**config.mk**
```make
export PLATFORM = asap7
export DESIGN_NAME = intdiv_sub_unit
export DESIGN_NICKNAME = d
export VERILOG_FILES = /design/src/rtl/intdiv_sub_unit.sv
export SDC_FILE = /design/constraint.sdc
export NUM_CORES = 1
export LEC_CHECK = 0
export ABC_AREA = 0
export BUFFER_PORTS_ARGS = -buffer_cell BUFx4_ASAP7_75t_R
export CORE_MARGIN = 0.75
export CORE_UTILIZATION = 40
export CORNER = TC
export CTS_BUF_LIST = BUFx8_ASAP7_75t_R
export DETAILED_ROUTE_END_ITERATION = 10
export GPL_TIMING_DRIVEN = 0
export PLACE_DENSITY = 0.7
export RECOVER_POWER = 100
export SLEW_MARGIN = 25
export SYNTH_ARGS = -nofsm -noshare
export SYNTH_HDL_FRONTEND = slang
export SYNTH_SLANG_ARGS = --single-unit
```
**constraint.sdc**
```tcl
# times in ps, capacitances in fF
create_clock -name clk -period 130 [get_ports clk]
set_input_delay 13 -clock clk [delete_from_list [all_inputs] [get_ports clk]]
set_output_delay 13 -clock clk [all_outputs]
set_load 2 [all_outputs]
```
**src/rtl/intdiv_sub_unit.sv**
```systemverilog
// Registered SD2 conditional-negate and transfer-split stage for the integer divider.
// Each digit becomes a +1-weight sum bit and a -2-weight transfer bit, recombined carry-free.
module intdiv_sub_unit #(
    parameter int W = 8
) (
    input  logic           clk,
    input  logic           rst_n,
    input  logic           in_valid,
    input  logic           sub,
    input  logic [2*W-1:0] min,
    output logic           out_valid,
    output logic [W-1:0]   sum,
    output logic [W-1:0]   tr,
    output logic [2*W-1:0] res,
    output logic           tr_out
);

    logic [W-1:0]   sum_c;
    logic [W-1:0]   tr_c;
    logic [W-1:0]   tr_sh;
    logic [2*W-1:0] res_c;

    logic           valid_d, valid_q;
    logic [W-1:0]   sum_d, sum_q;
    logic [W-1:0]   tr_d, tr_q;
    logic [2*W-1:0] res_d, res_q;

    // Negation swaps p and n; both zero codes decompose to sum=0, tr=0.
    always_comb begin
        sum_c = '0;
        tr_c  = '0;
        for (int i = 0; i < W; i++) begin
            logic p_eff;
            logic n_eff;
            p_eff    = sub ? min[2*i]   : min[2*i+1];
            n_eff    = sub ? min[2*i+1] : min[2*i];
            sum_c[i] = p_eff ^ n_eff;
            tr_c[i]  = n_eff & ~p_eff;
        end
    end

    // Digit i takes its negative half from the transfer of digit i-1.
    always_comb begin
        tr_sh = tr_c << 1;
        res_c = '0;
        for (int i = 0; i < W; i++) begin
            res_c[2*i+1] = sum_c[i];
            res_c[2*i]   = tr_sh[i];
        end
    end

    always_comb begin
        valid_d = in_valid;
        sum_d   = sum_q;
        tr_d    = tr_q;
        res_d   = res_q;
        if (in_valid) begin
            sum_d = sum_c;
            tr_d  = tr_c;
            res_d = res_c;
        end
    end

    always_ff @(posedge clk) begin
        if (!rst_n) begin
            valid_q <= 1'b0;
            sum_q   <= '0;
            tr_q    <= '0;
            res_q   <= '0;
        end else begin
            valid_q <= valid_d;
            sum_q   <= sum_d;
            tr_q    <= tr_d;
            res_q   <= res_d;
        end
    end

    assign out_valid = valid_q;
    assign sum       = sum_q;
    assign tr        = tr_q;
    assign res       = res_q;
    assign tr_out    = tr_q[W-1];

endmodule

```
==> reports/metrics.cfg, run 1 <==
[clocking]
cts_tree=built
cts_max_level=1
clock_sinks=17
clkLatencyLatePin_ps=44
path_clk_slew_ps=14
cts_hold_buf=0
clock-root-buffer=BUFx8
cts_buffer_depth=2
cts_buffers=3

[synth]
syn-cell-area_um2=14.92
netlist_instances=130
avgSynthCellArea_um2=0.1147
yosysSeqAreaShare_pct=33.24
synth_seq_cells=17
syn_nets=150
ys_types=16
ys_warn_count=1

[sta]
tns_ps=-763.6
rsz0062_at_grt=true
slew_violations=0
clock_skew_ps=0
fmax_ghz=6.251
worst_pin_slew_ps=36.27
slew_headroom_pct=88.66
period_share_pct=123.1
fin_crit_ps=160.0
hold_viol_final=0
finalSetupViolCount=42
postLayoutSetupSlackWorst_ps=-29.97

[power]
power_switching_uw=125.5
power_uw=494.0
p_int_uw=368.5
power_frac_comb_pct=38.1
peakVddDrop_mv=6.882
swShare_pct=25.41
pwr-share-clk_pct=26.7
p_seq_share_pct=35.2
p_per_area_mw_per_mm2=20160
p_leak_uw=0.02672

[die]
fp-row-count=22
die_w_um=7.606
die_height_um=7.606
start_util_pct=41.52
core-area_um2=35.93
die-area_um2=57.85
io-pin-count=54

[worst_setup_path]
cp_max_fo=3
crit_arrival_ps=147
path_class=flop to primary output
endpoint_kind=primary output
worst_ep_required_time_ps=117
crit_slowest_cell=DFFHQNx1
setup.worst_path.start_class=flop
max_stage_delay_ps=54
crit_chain=INVx2 > BUFx3 > BUFx6f

[detailed_routing]
viasPerCell=5.218
drt_iter0_drc=24
via_count=1247
drt_first_pass_iters=2
wl_um=311
antenna_left=0
drc=0
routedWlPerCell_um=1.301

[grt]
grt.overflow.total=0
grt_pass1_wl_um=509
grt_pass1_vias=1226
grt.total_usage_pct=6.940
grt_start_max_net_pins=11

[cells_and_area]
drive_gt1_share_pct=79.49
syn2layout_area_growth_pct=64.32
diodes=0
post-route-util_pct=68.22
finalInstanceArea_um2=24.51
fin_nets=216

[hold_path]
hp-class=input port to flop

[placement]
post_dp_cell_area_um2=21.62
io_buffers=52
hpwlAfterDp_um=241.9
gp_congestion=0.4983
pre_cts_slack_ps=-30.40

[flow_run]
maxCapViolations=0

[status]
outcome=finished with violations
violations=negative setup slack

## synthesized netlist by cell type, drive strengths merged
library cell / n / area (um^2)
OA21: 24 / 2.449
OA211: 7 / 0.8165
INV: 26 / 1.166
OR3: 7 / 0.6124
BUF: 22 / 1.764
NOR3: 1 / 0.1604
AND2: 8 / 0.6998
DFFHQN: 17 / 4.957
OA31: 1 / 0.2187
AND3: 8 / 0.7436
TIELO: 1 / 0.04374
XOR2: 8 / 1.283
## power by group through the flow
stage	registers, uW	logic, uW	clock network, uW
floorplan	177	91.7	0
global route	174	196	138
global placement	177	156	0
finish	174	188	132
detailed placement	177	158	0
CTS	173	182	133
## through the flow
step                      cells  hold WS [ps]
after CTS                   237         14.22
after global routing        239         14.64
after global placement      226         61.29
after detailed placement    226         61.85
after floorplan             130         30.28
final                       239         14.12
## kinds of logic (layout without fill, tap and decap cells)
logic type | after synthesis | after routing | share of synthesized area, %
AOI/OAI and AO/OA | 32 | 32 | 23.36
xor gates and xnor gates | 8 | 8 | 8.602
buffers and inverters | 48 | 113 | 19.65
DFF | 17 | 17 | 33.24
other | 1 | 1 | 0.2933
and+or+nand+nor | 24 | 24 | 14.86
## cell type report
cell class | count | area (um^2)
fillers | 198 | 11.42
repair buffers | 61 | 7.275
multi-input cells | 64 | 6.984
flip-flops and latches | 17 | 4.957
plain buffers | 22 | 1.997
inverters | 26 | 1.400
well taps | 44 | 1.283
clock buffers | 3 | 0.5249
clock inverters | 1 | 0.04374
tie cells | 1 | 0.04374
## sequential cells by signal, summed over array words and instances (netlist names)
name,flops
out_valid,1
sum,8
tr,8
## what timing repair did
item | CTS | global route
pin swaps | 2 | 0
resized for setup | 61 | 19
setup buffers | 7 | 4
cloned | 0 | 0
setup endpoints to repair | 33 | 40
## worst max-delay path: cells and delay by family (launching register included)
family | cells | cell delay (ps)
flops | 1 | 54
buf+inv | 3 | 49
## per-layer routing
metal / wire length (um) / up-vias / global-route usage, %
M7: 0 / - / 0
M6: 0 / 0 / 0
M5: 19 / 0 / 3.522
M4: 24 / 23 / 2.824
M3: 144 / 74 / 14.04
M2: 123 / 625 / 13.58
M1: - / 525 / -
## worst paths after layout
check                             from  endpoint  slack [ps]  depth (start not counted)
worst max-delay path             tr[0]     tr[0]         -30                          3
worst min-delay path            min[3]     tr[1]          14                          3
worst max register to register   tr[1]     tr[1]         -11                          4
worst min register to register  sum[2]    sum[2]          85                          3
## cells in the final DEF, fill, tap and decap left out, drive strengths merged
cell    count
OR3         7
BUF        86
OA211       7
DFFHQN     17
AND3        8
TIELO       1
OA21       24
XOR2        8
INV        27
NOR3        1
AND2        8
OA31        1
No activity file was read; power rests on OpenSTA's default activity.
==> run 2, diff against run 1 <==
Settings changed: SETUP_SLACK_MARGIN from default to 10.0.
==> run 2 against run 1 <==
- the flow still finishes with violations (negative setup slack)
- wire length rose by 6.4%
- clock-buffer cell count unchanged
- non-clock buffer count unchanged
- via count decreased by 1.8%
- global-route usage up 0.45 points
- sequential power is essentially flat
- die area stayed put
- register-to-register slack about the same
- design area grew 0.30%
- largest power group unchanged
- highest routed layer unchanged
==> reports/metrics.cfg, run 2 (synthesis results as in run 1) <==
[status]
outcome=finished with violations
violations=negative setup slack

[worst_setup_path]
endpoint_kind=primary output
cp_max_fo=3  ; unchanged
path_class=flop to primary output
crit_family=flip-flops
crit_arrival_ps=147  ; about the same
path_buf_inv=3  ; unchanged
crit_slowest_cell=DFFHQNx1
crit_chain=INVx2 > BUFx3 > BUFx6f
worst_ep_required_time_ps=117  ; about the same
setup.worst_path.start_class=flop
max_stage_delay_ps=53  ; about the same

[cells_and_area]
finalInstanceArea_um2=24.58  ; +0.30%
layout_commonest_cell=BUFx6f
final_cell_mix=BUFx6f (30), BUFx3 (26), OA21x2 (24)
syn2layout_area_growth_pct=64.81
diodes=0  ; unchanged
post-route-util_pct=68.43  ; +0.20 points
drive_gt1_share_pct=79.49  ; unchanged
fin_nets=216  ; unchanged

[sta]
worst_pin_slew_ps=39.77  ; +3.495 ps
slew_violations=0  ; unchanged
finalSetupViolCount=42  ; unchanged
hold_slack_ps=15.62  ; +1.490 ps
rsz0062_at_grt=true
slew_headroom_pct=87.57  ; -1.1 points
hold_viol_final=0  ; unchanged
fin_crit_ps=159.8  ; -0.1881 ps
fmax_ghz=6.258  ; +0.12%
clock_skew_ps=0  ; unchanged
period_share_pct=122.9  ; -0.14 points
postLayoutSetupSlackWorst_ps=-29.78  ; +0.1881 ps

[power]
peakVddDrop_mv=6.788  ; -1.4%
p_leak_uw=0.02696  ; +0.90%
p_per_area_mw_per_mm2=20110  ; -0.24%
power_uw=494.3  ; about the same

[placement]
gp_congestion=0.4926  ; -1.1%
hpwlAfterDp_um=256.4  ; +6.0%
io_buffers=52  ; unchanged
pre_cts_slack_ps=-30.49  ; -0.08540 ps
post_dp_cell_area_um2=21.74  ; +0.54%

[grt]
grt_start_max_net_pins=11  ; unchanged
grt_pass1_wl_um=542  ; +6.5%
grt_pass1_vias=1274  ; +3.9%
grt.total_usage_pct=7.391  ; +0.45 points
grt.overflow.total=0  ; unchanged

[hold_path]
hp-class=input port to flop

[die]
io-pin-count=54  ; unchanged
fp-row-count=22  ; unchanged
core-area_um2=35.93  ; unchanged
start_util_pct=41.52  ; unchanged
die-area_um2=57.85  ; unchanged
die_w_um=7.606  ; unchanged
die_height_um=7.606  ; unchanged

[clocking]
cts_tree=built
cts_buffer_depth=2  ; unchanged
clock-root-buffer=BUFx8
clkLatencyLatePin_ps=43  ; about the same
cts_max_level=1  ; unchanged
cts_buffers=3  ; unchanged
path_clk_slew_ps=14  ; about the same
clock_sinks=17  ; unchanged
cts_hold_buf=0  ; unchanged

[detailed_routing]
viasPerCell=5.126  ; -1.8%
wl_um=331  ; +6.4%
drc=0  ; unchanged
via_count=1225  ; -1.8%
antenna_left=0  ; unchanged
routedWlPerCell_um=1.385  ; +6.4%
drt_iter0_drc=5  ; -79%
drt_first_pass_iters=2  ; unchanged

[flow_run]
maxCapViolations=0  ; unchanged

==> run 2: changes by cell type in the layout (fill, tap and decap cells not counted) <==
cell and delta:
BUFx4f -4, BUFx6f +3, BUFx4 +1
==> run 2: what timing repair did <==
| item | 4_1_cts | 5_1_grt |
|---|---|---|
| pin swaps | 4 | 1 |
| setup buffers | 6 | 7 |
| cloned | 0 | 0 |
| setup endpoints to repair | 41 | 48 |
| gates resized for setup | 59 | 15 |
==> run 2: final timing paths <==
| check | from | cells after the start | slack (ps) | to |
|---|---|---|---|---|
| worst max-delay path | tr[7] | 3 | -30 | tr[7] |
| worst min-delay path | rst_n | 3 | 16 | tr[0] |
| worst max register to register | tr[1] | 4 | -12 | tr[1] |
| worst min register to register | tr[0] | 3 | 85 | tr[0] |
==> run 2: power breakdown <==
group	internal [uW]	total, uW	switching (uW)	leakage, uW
Sequential	168	174	5.49	0.00386
Clock	79.8	130	50.5	0.000742
Combinational	122	190	68.6	0.0224
==> run 2: final cells by class <==
class | instances | area [um^2]
multi-input cells | 64 | 6.984
clock inverters | 1 | 0.04374
flip-flops and latches | 17 | 4.957
tie cells | 1 | 0.04374
inverters | 26 | 1.400
clock buffers | 3 | 0.5249
plain buffers | 22 | 1.997
well taps | 44 | 1.283
repair buffers | 61 | 7.348
fillers | 205 | 11.34
==> run 2: stage by stage <==
step,TNS (ps),std cells
3_3_place_gp,-270.4,226
6_report,-753.9,239
5_1_grt,-913.6,239
2_1_floorplan,-6.287,130
4_1_cts,-779.1,236
3_5_place_dp,-290.2,226
==> run 2: layer usage <==
| layer | part of all wire, % | wire length [um] | global-route usage [%] | vias to the layer above |
|---|---|---|---|---|
| M6 | 0 | 0 | 0 | 0 |
| M5 | 3.3 | 11 | 2.603 | 0 |
| M4 | 11 | 35 | 4.055 | 17 |
| M7 | 0 | 0 | 0 | - |
| M3 | 47 | 156 | 15.56 | 70 |
| M2 | 38 | 127 | 13.81 | 613 |
| M1 | - | - | - | 525 |
==> run 2: worst reg2reg max path: stages, from the launching register on <==
cell	delay, ps
DFFHQNx1	53
INVx2	15
BUFx3	19
OA21x2	19
OA31x2	27
==> run 3, diff against run 2 <==
Settings changed: CORE_UTILIZATION 40 to 49, PLACE_DENSITY 0.7 to 0.83.
==> run 3 against run 2 <==
- the run still ends with negative setup slack unresolved
- wire length up 0.60%
- sequential power barely moved
- critical path type unchanged
- sequential share of layout area up 0.14 points
- critical endpoint is now tr[3]
- highest routed layer unchanged
- combinational power barely moved
==> reports/metrics.cfg, run 3 (synthesis results as in run 1) <==
[clocking]
clkLatencyLatePin_ps=44  ; about the same
cts_hold_buf=0  ; unchanged
clock_sinks=17  ; unchanged
cts_buffers=3  ; unchanged
clock-root-buffer=BUFx8
cts_max_level=1  ; unchanged
path_clk_slew_ps=14  ; about the same
cts_tree=built
cts_buffer_depth=2  ; unchanged

[sta]
period_share_pct=124.1  ; +1.2 points
clock_skew_ps=0  ; unchanged
worst_pin_slew_ps=36.81  ; -2.955 ps
slew_headroom_pct=88.50  ; +0.92 points
hold_viol_final=0  ; unchanged
postLayoutSetupSlackWorst_ps=-31.35  ; -1.567 ps
finalSetupViolCount=42  ; unchanged
fmax_ghz=6.198  ; -0.97%
slew_violations=0  ; unchanged
hold_slack_ps=15.79  ; +0.1768 ps
fin_crit_ps=161.4  ; +1.567 ps
tns_ps=-779.7  ; -25.73 ps
rsz0062_at_grt=true

[power]
pwr-share-clk_pct=26.6  ; +0.2 points
p_int_uw=368.8  ; -0.26%
swShare_pct=25.49  ; +0.30 points
p_per_area_mw_per_mm2=20280  ; +0.86%
p_seq_share_pct=35.1  ; about the same
power_frac_comb_pct=38.3  ; -0.2 points
p_leak_uw=0.02679  ; -0.64%
power_uw=495.0  ; +0.14%
power_switching_uw=126.2  ; +1.3%
peakVddDrop_mv=17.23  ; +150%

[detailed_routing]
antenna_left=0  ; unchanged
wl_um=333  ; +0.60%
wl_m4_um=39  ; +11%
drt_first_pass_iters=2  ; unchanged
viasPerCell=5.443  ; +6.2%
routedWlPerCell_um=1.417  ; +2.3%
routed-wl-m3_um=165  ; +5.8%
via_count=1279  ; +4.4%
drc=0  ; unchanged
drt-m2-wl_um=114  ; -10%
drt_iter0_drc=27  ; +22

[cells_and_area]
drive_gt1_share_pct=79.49  ; unchanged
final_cell_mix=BUFx6f (28), BUFx3 (26), OA21x2 (24)
layout_commonest_cell=BUFx6f
fillers=155  ; -24%
syn2layout_area_growth_pct=63.64
diodes=0  ; unchanged
fin_nets=216  ; unchanged

[hold_path]
hold_depth=3  ; unchanged
worstHoldStart=min[3]
hp-class=input port to flop
min_to=tr[1]

[worst_setup_path]
crit_arrival_ps=148  ; +2 ps
rrSetupSlack_ps=-15  ; -2 ps
max_stage_delay_ps=54  ; about the same
r2r_end=tr[1]
reg2reg_from=tr[1]
cp_max_fo=3  ; unchanged
crit_chain=INVx2 > BUFx3 > BUFx6f
crit_family=flip-flops
setup.worst_path.start_class=flop
worst_ep_required_time_ps=117  ; about the same
path_class=flop to primary output
rr_worst_depth=4  ; unchanged
endpoint_kind=primary output
crit_slowest_cell=DFFHQNx1
path_buf_inv=3  ; unchanged

[grt]
grt_pass1_wl_um=547  ; +0.92%
grt_start_max_net_pins=11  ; unchanged
grt.overflow.total=0  ; unchanged
grt_pass1_vias=1332  ; +4.6%
grt.total_usage_pct=8.549  ; +1.2 points

[die]
start_util_pct=50.15  ; +8.6 points
io-pin-count=54  ; unchanged
fp-row-count=20  ; -9.1%
core-area_um2=29.74  ; -17%
die_height_um=7.017  ; -7.7%
die_w_um=7.017  ; -7.7%
die-area_um2=49.24  ; -15%

[placement]
io_buffers=52  ; unchanged
gp_congestion=0.5021  ; +1.9%
hpwlAfterDp_um=255.1  ; -0.51%
pre_cts_slack_ps=-29.37  ; +1.120 ps

[status]
outcome=finished with violations
violations=negative setup slack

[flow_run]
maxCapViolations=0  ; unchanged

run 3: cell count changes in the layout (fill, tap and decap cells not counted):
cell	delta
BUFx4f	+2
BUFx6f	-2
run 3: through the flow:
step	utilization [%]	std cells	instance area, um^2
finish	82.06	235	24.41
global route	82.06	235	24.41
CTS	80.05	230	23.81
detailed placement	72.70	222	21.62
global placement	72.70	222	21.62
floorplan	-	130	15.15
run 3: worst reg2reg max path: stages, from the launching register on:
cell      delay [ps]
DFFHQNx1          52
INVx2             16
BUFx3             19
OA21x2            20
OA31x2            27
run 3: power groups by stage:
stage | clock [uW] | sequential (uW) | combinational (uW)
floorplan | 0 | 178 | 91.9
global placement | 0 | 178 | 156
detailed placement | 0 | 178 | 159
CTS | 132 | 174 | 183
global route | 138 | 174 | 197
finish | 132 | 174 | 190
run 3: final cells by class:
class                   count  area (um^2)  share of cell area [%]
tie cells                   1      0.04374                  0.1792
flip-flops and latches     17        4.957                   20.31
inverters                  26        1.400                   5.735
plain buffers              22        1.997                   8.184
clock buffers               3       0.5249                   2.151
multi-input cells          64        6.984                   28.61
repair buffers             61        7.290                   29.87
clock inverters             1      0.04374                  0.1792
well taps                  40        1.166                   4.779
run 3: what timing repair did:
action                     4_1_cts  5_1_grt
setup buffers                    4        6
pin swaps                        6        1
setup endpoints to repair       41       49
gates resized for setup         65        7
run 3: routing by layer:
| metal | up-vias | track usage, % | part of all wire [%] |
|---|---|---|---|
| M5 | 0 | 2.634 | 3.9 |
| M7 | - | 0 | 0 |
| M2 | 635 | 15.43 | 34 |
| M3 | 93 | 19.41 | 50 |
| M1 | 525 | - | - |
| M4 | 26 | 3.986 | 12 |
| M6 | 0 | 0 | 0 |
run 3: worst max path at each step:
stage              from  endpoint  slack [ps]  depth (start not counted)
2_1_floorplan     tr[4]     tr[4]          -2                          3
3_3_place_gp   in_valid     tr[4]         -29                          5
3_5_place_dp   in_valid     tr[6]         -29                          5
4_1_cts          sum[7]    sum[7]         -30                          3
5_1_grt          sum[4]    sum[4]         -35                          3
6_report          tr[3]     tr[3]         -31                          3
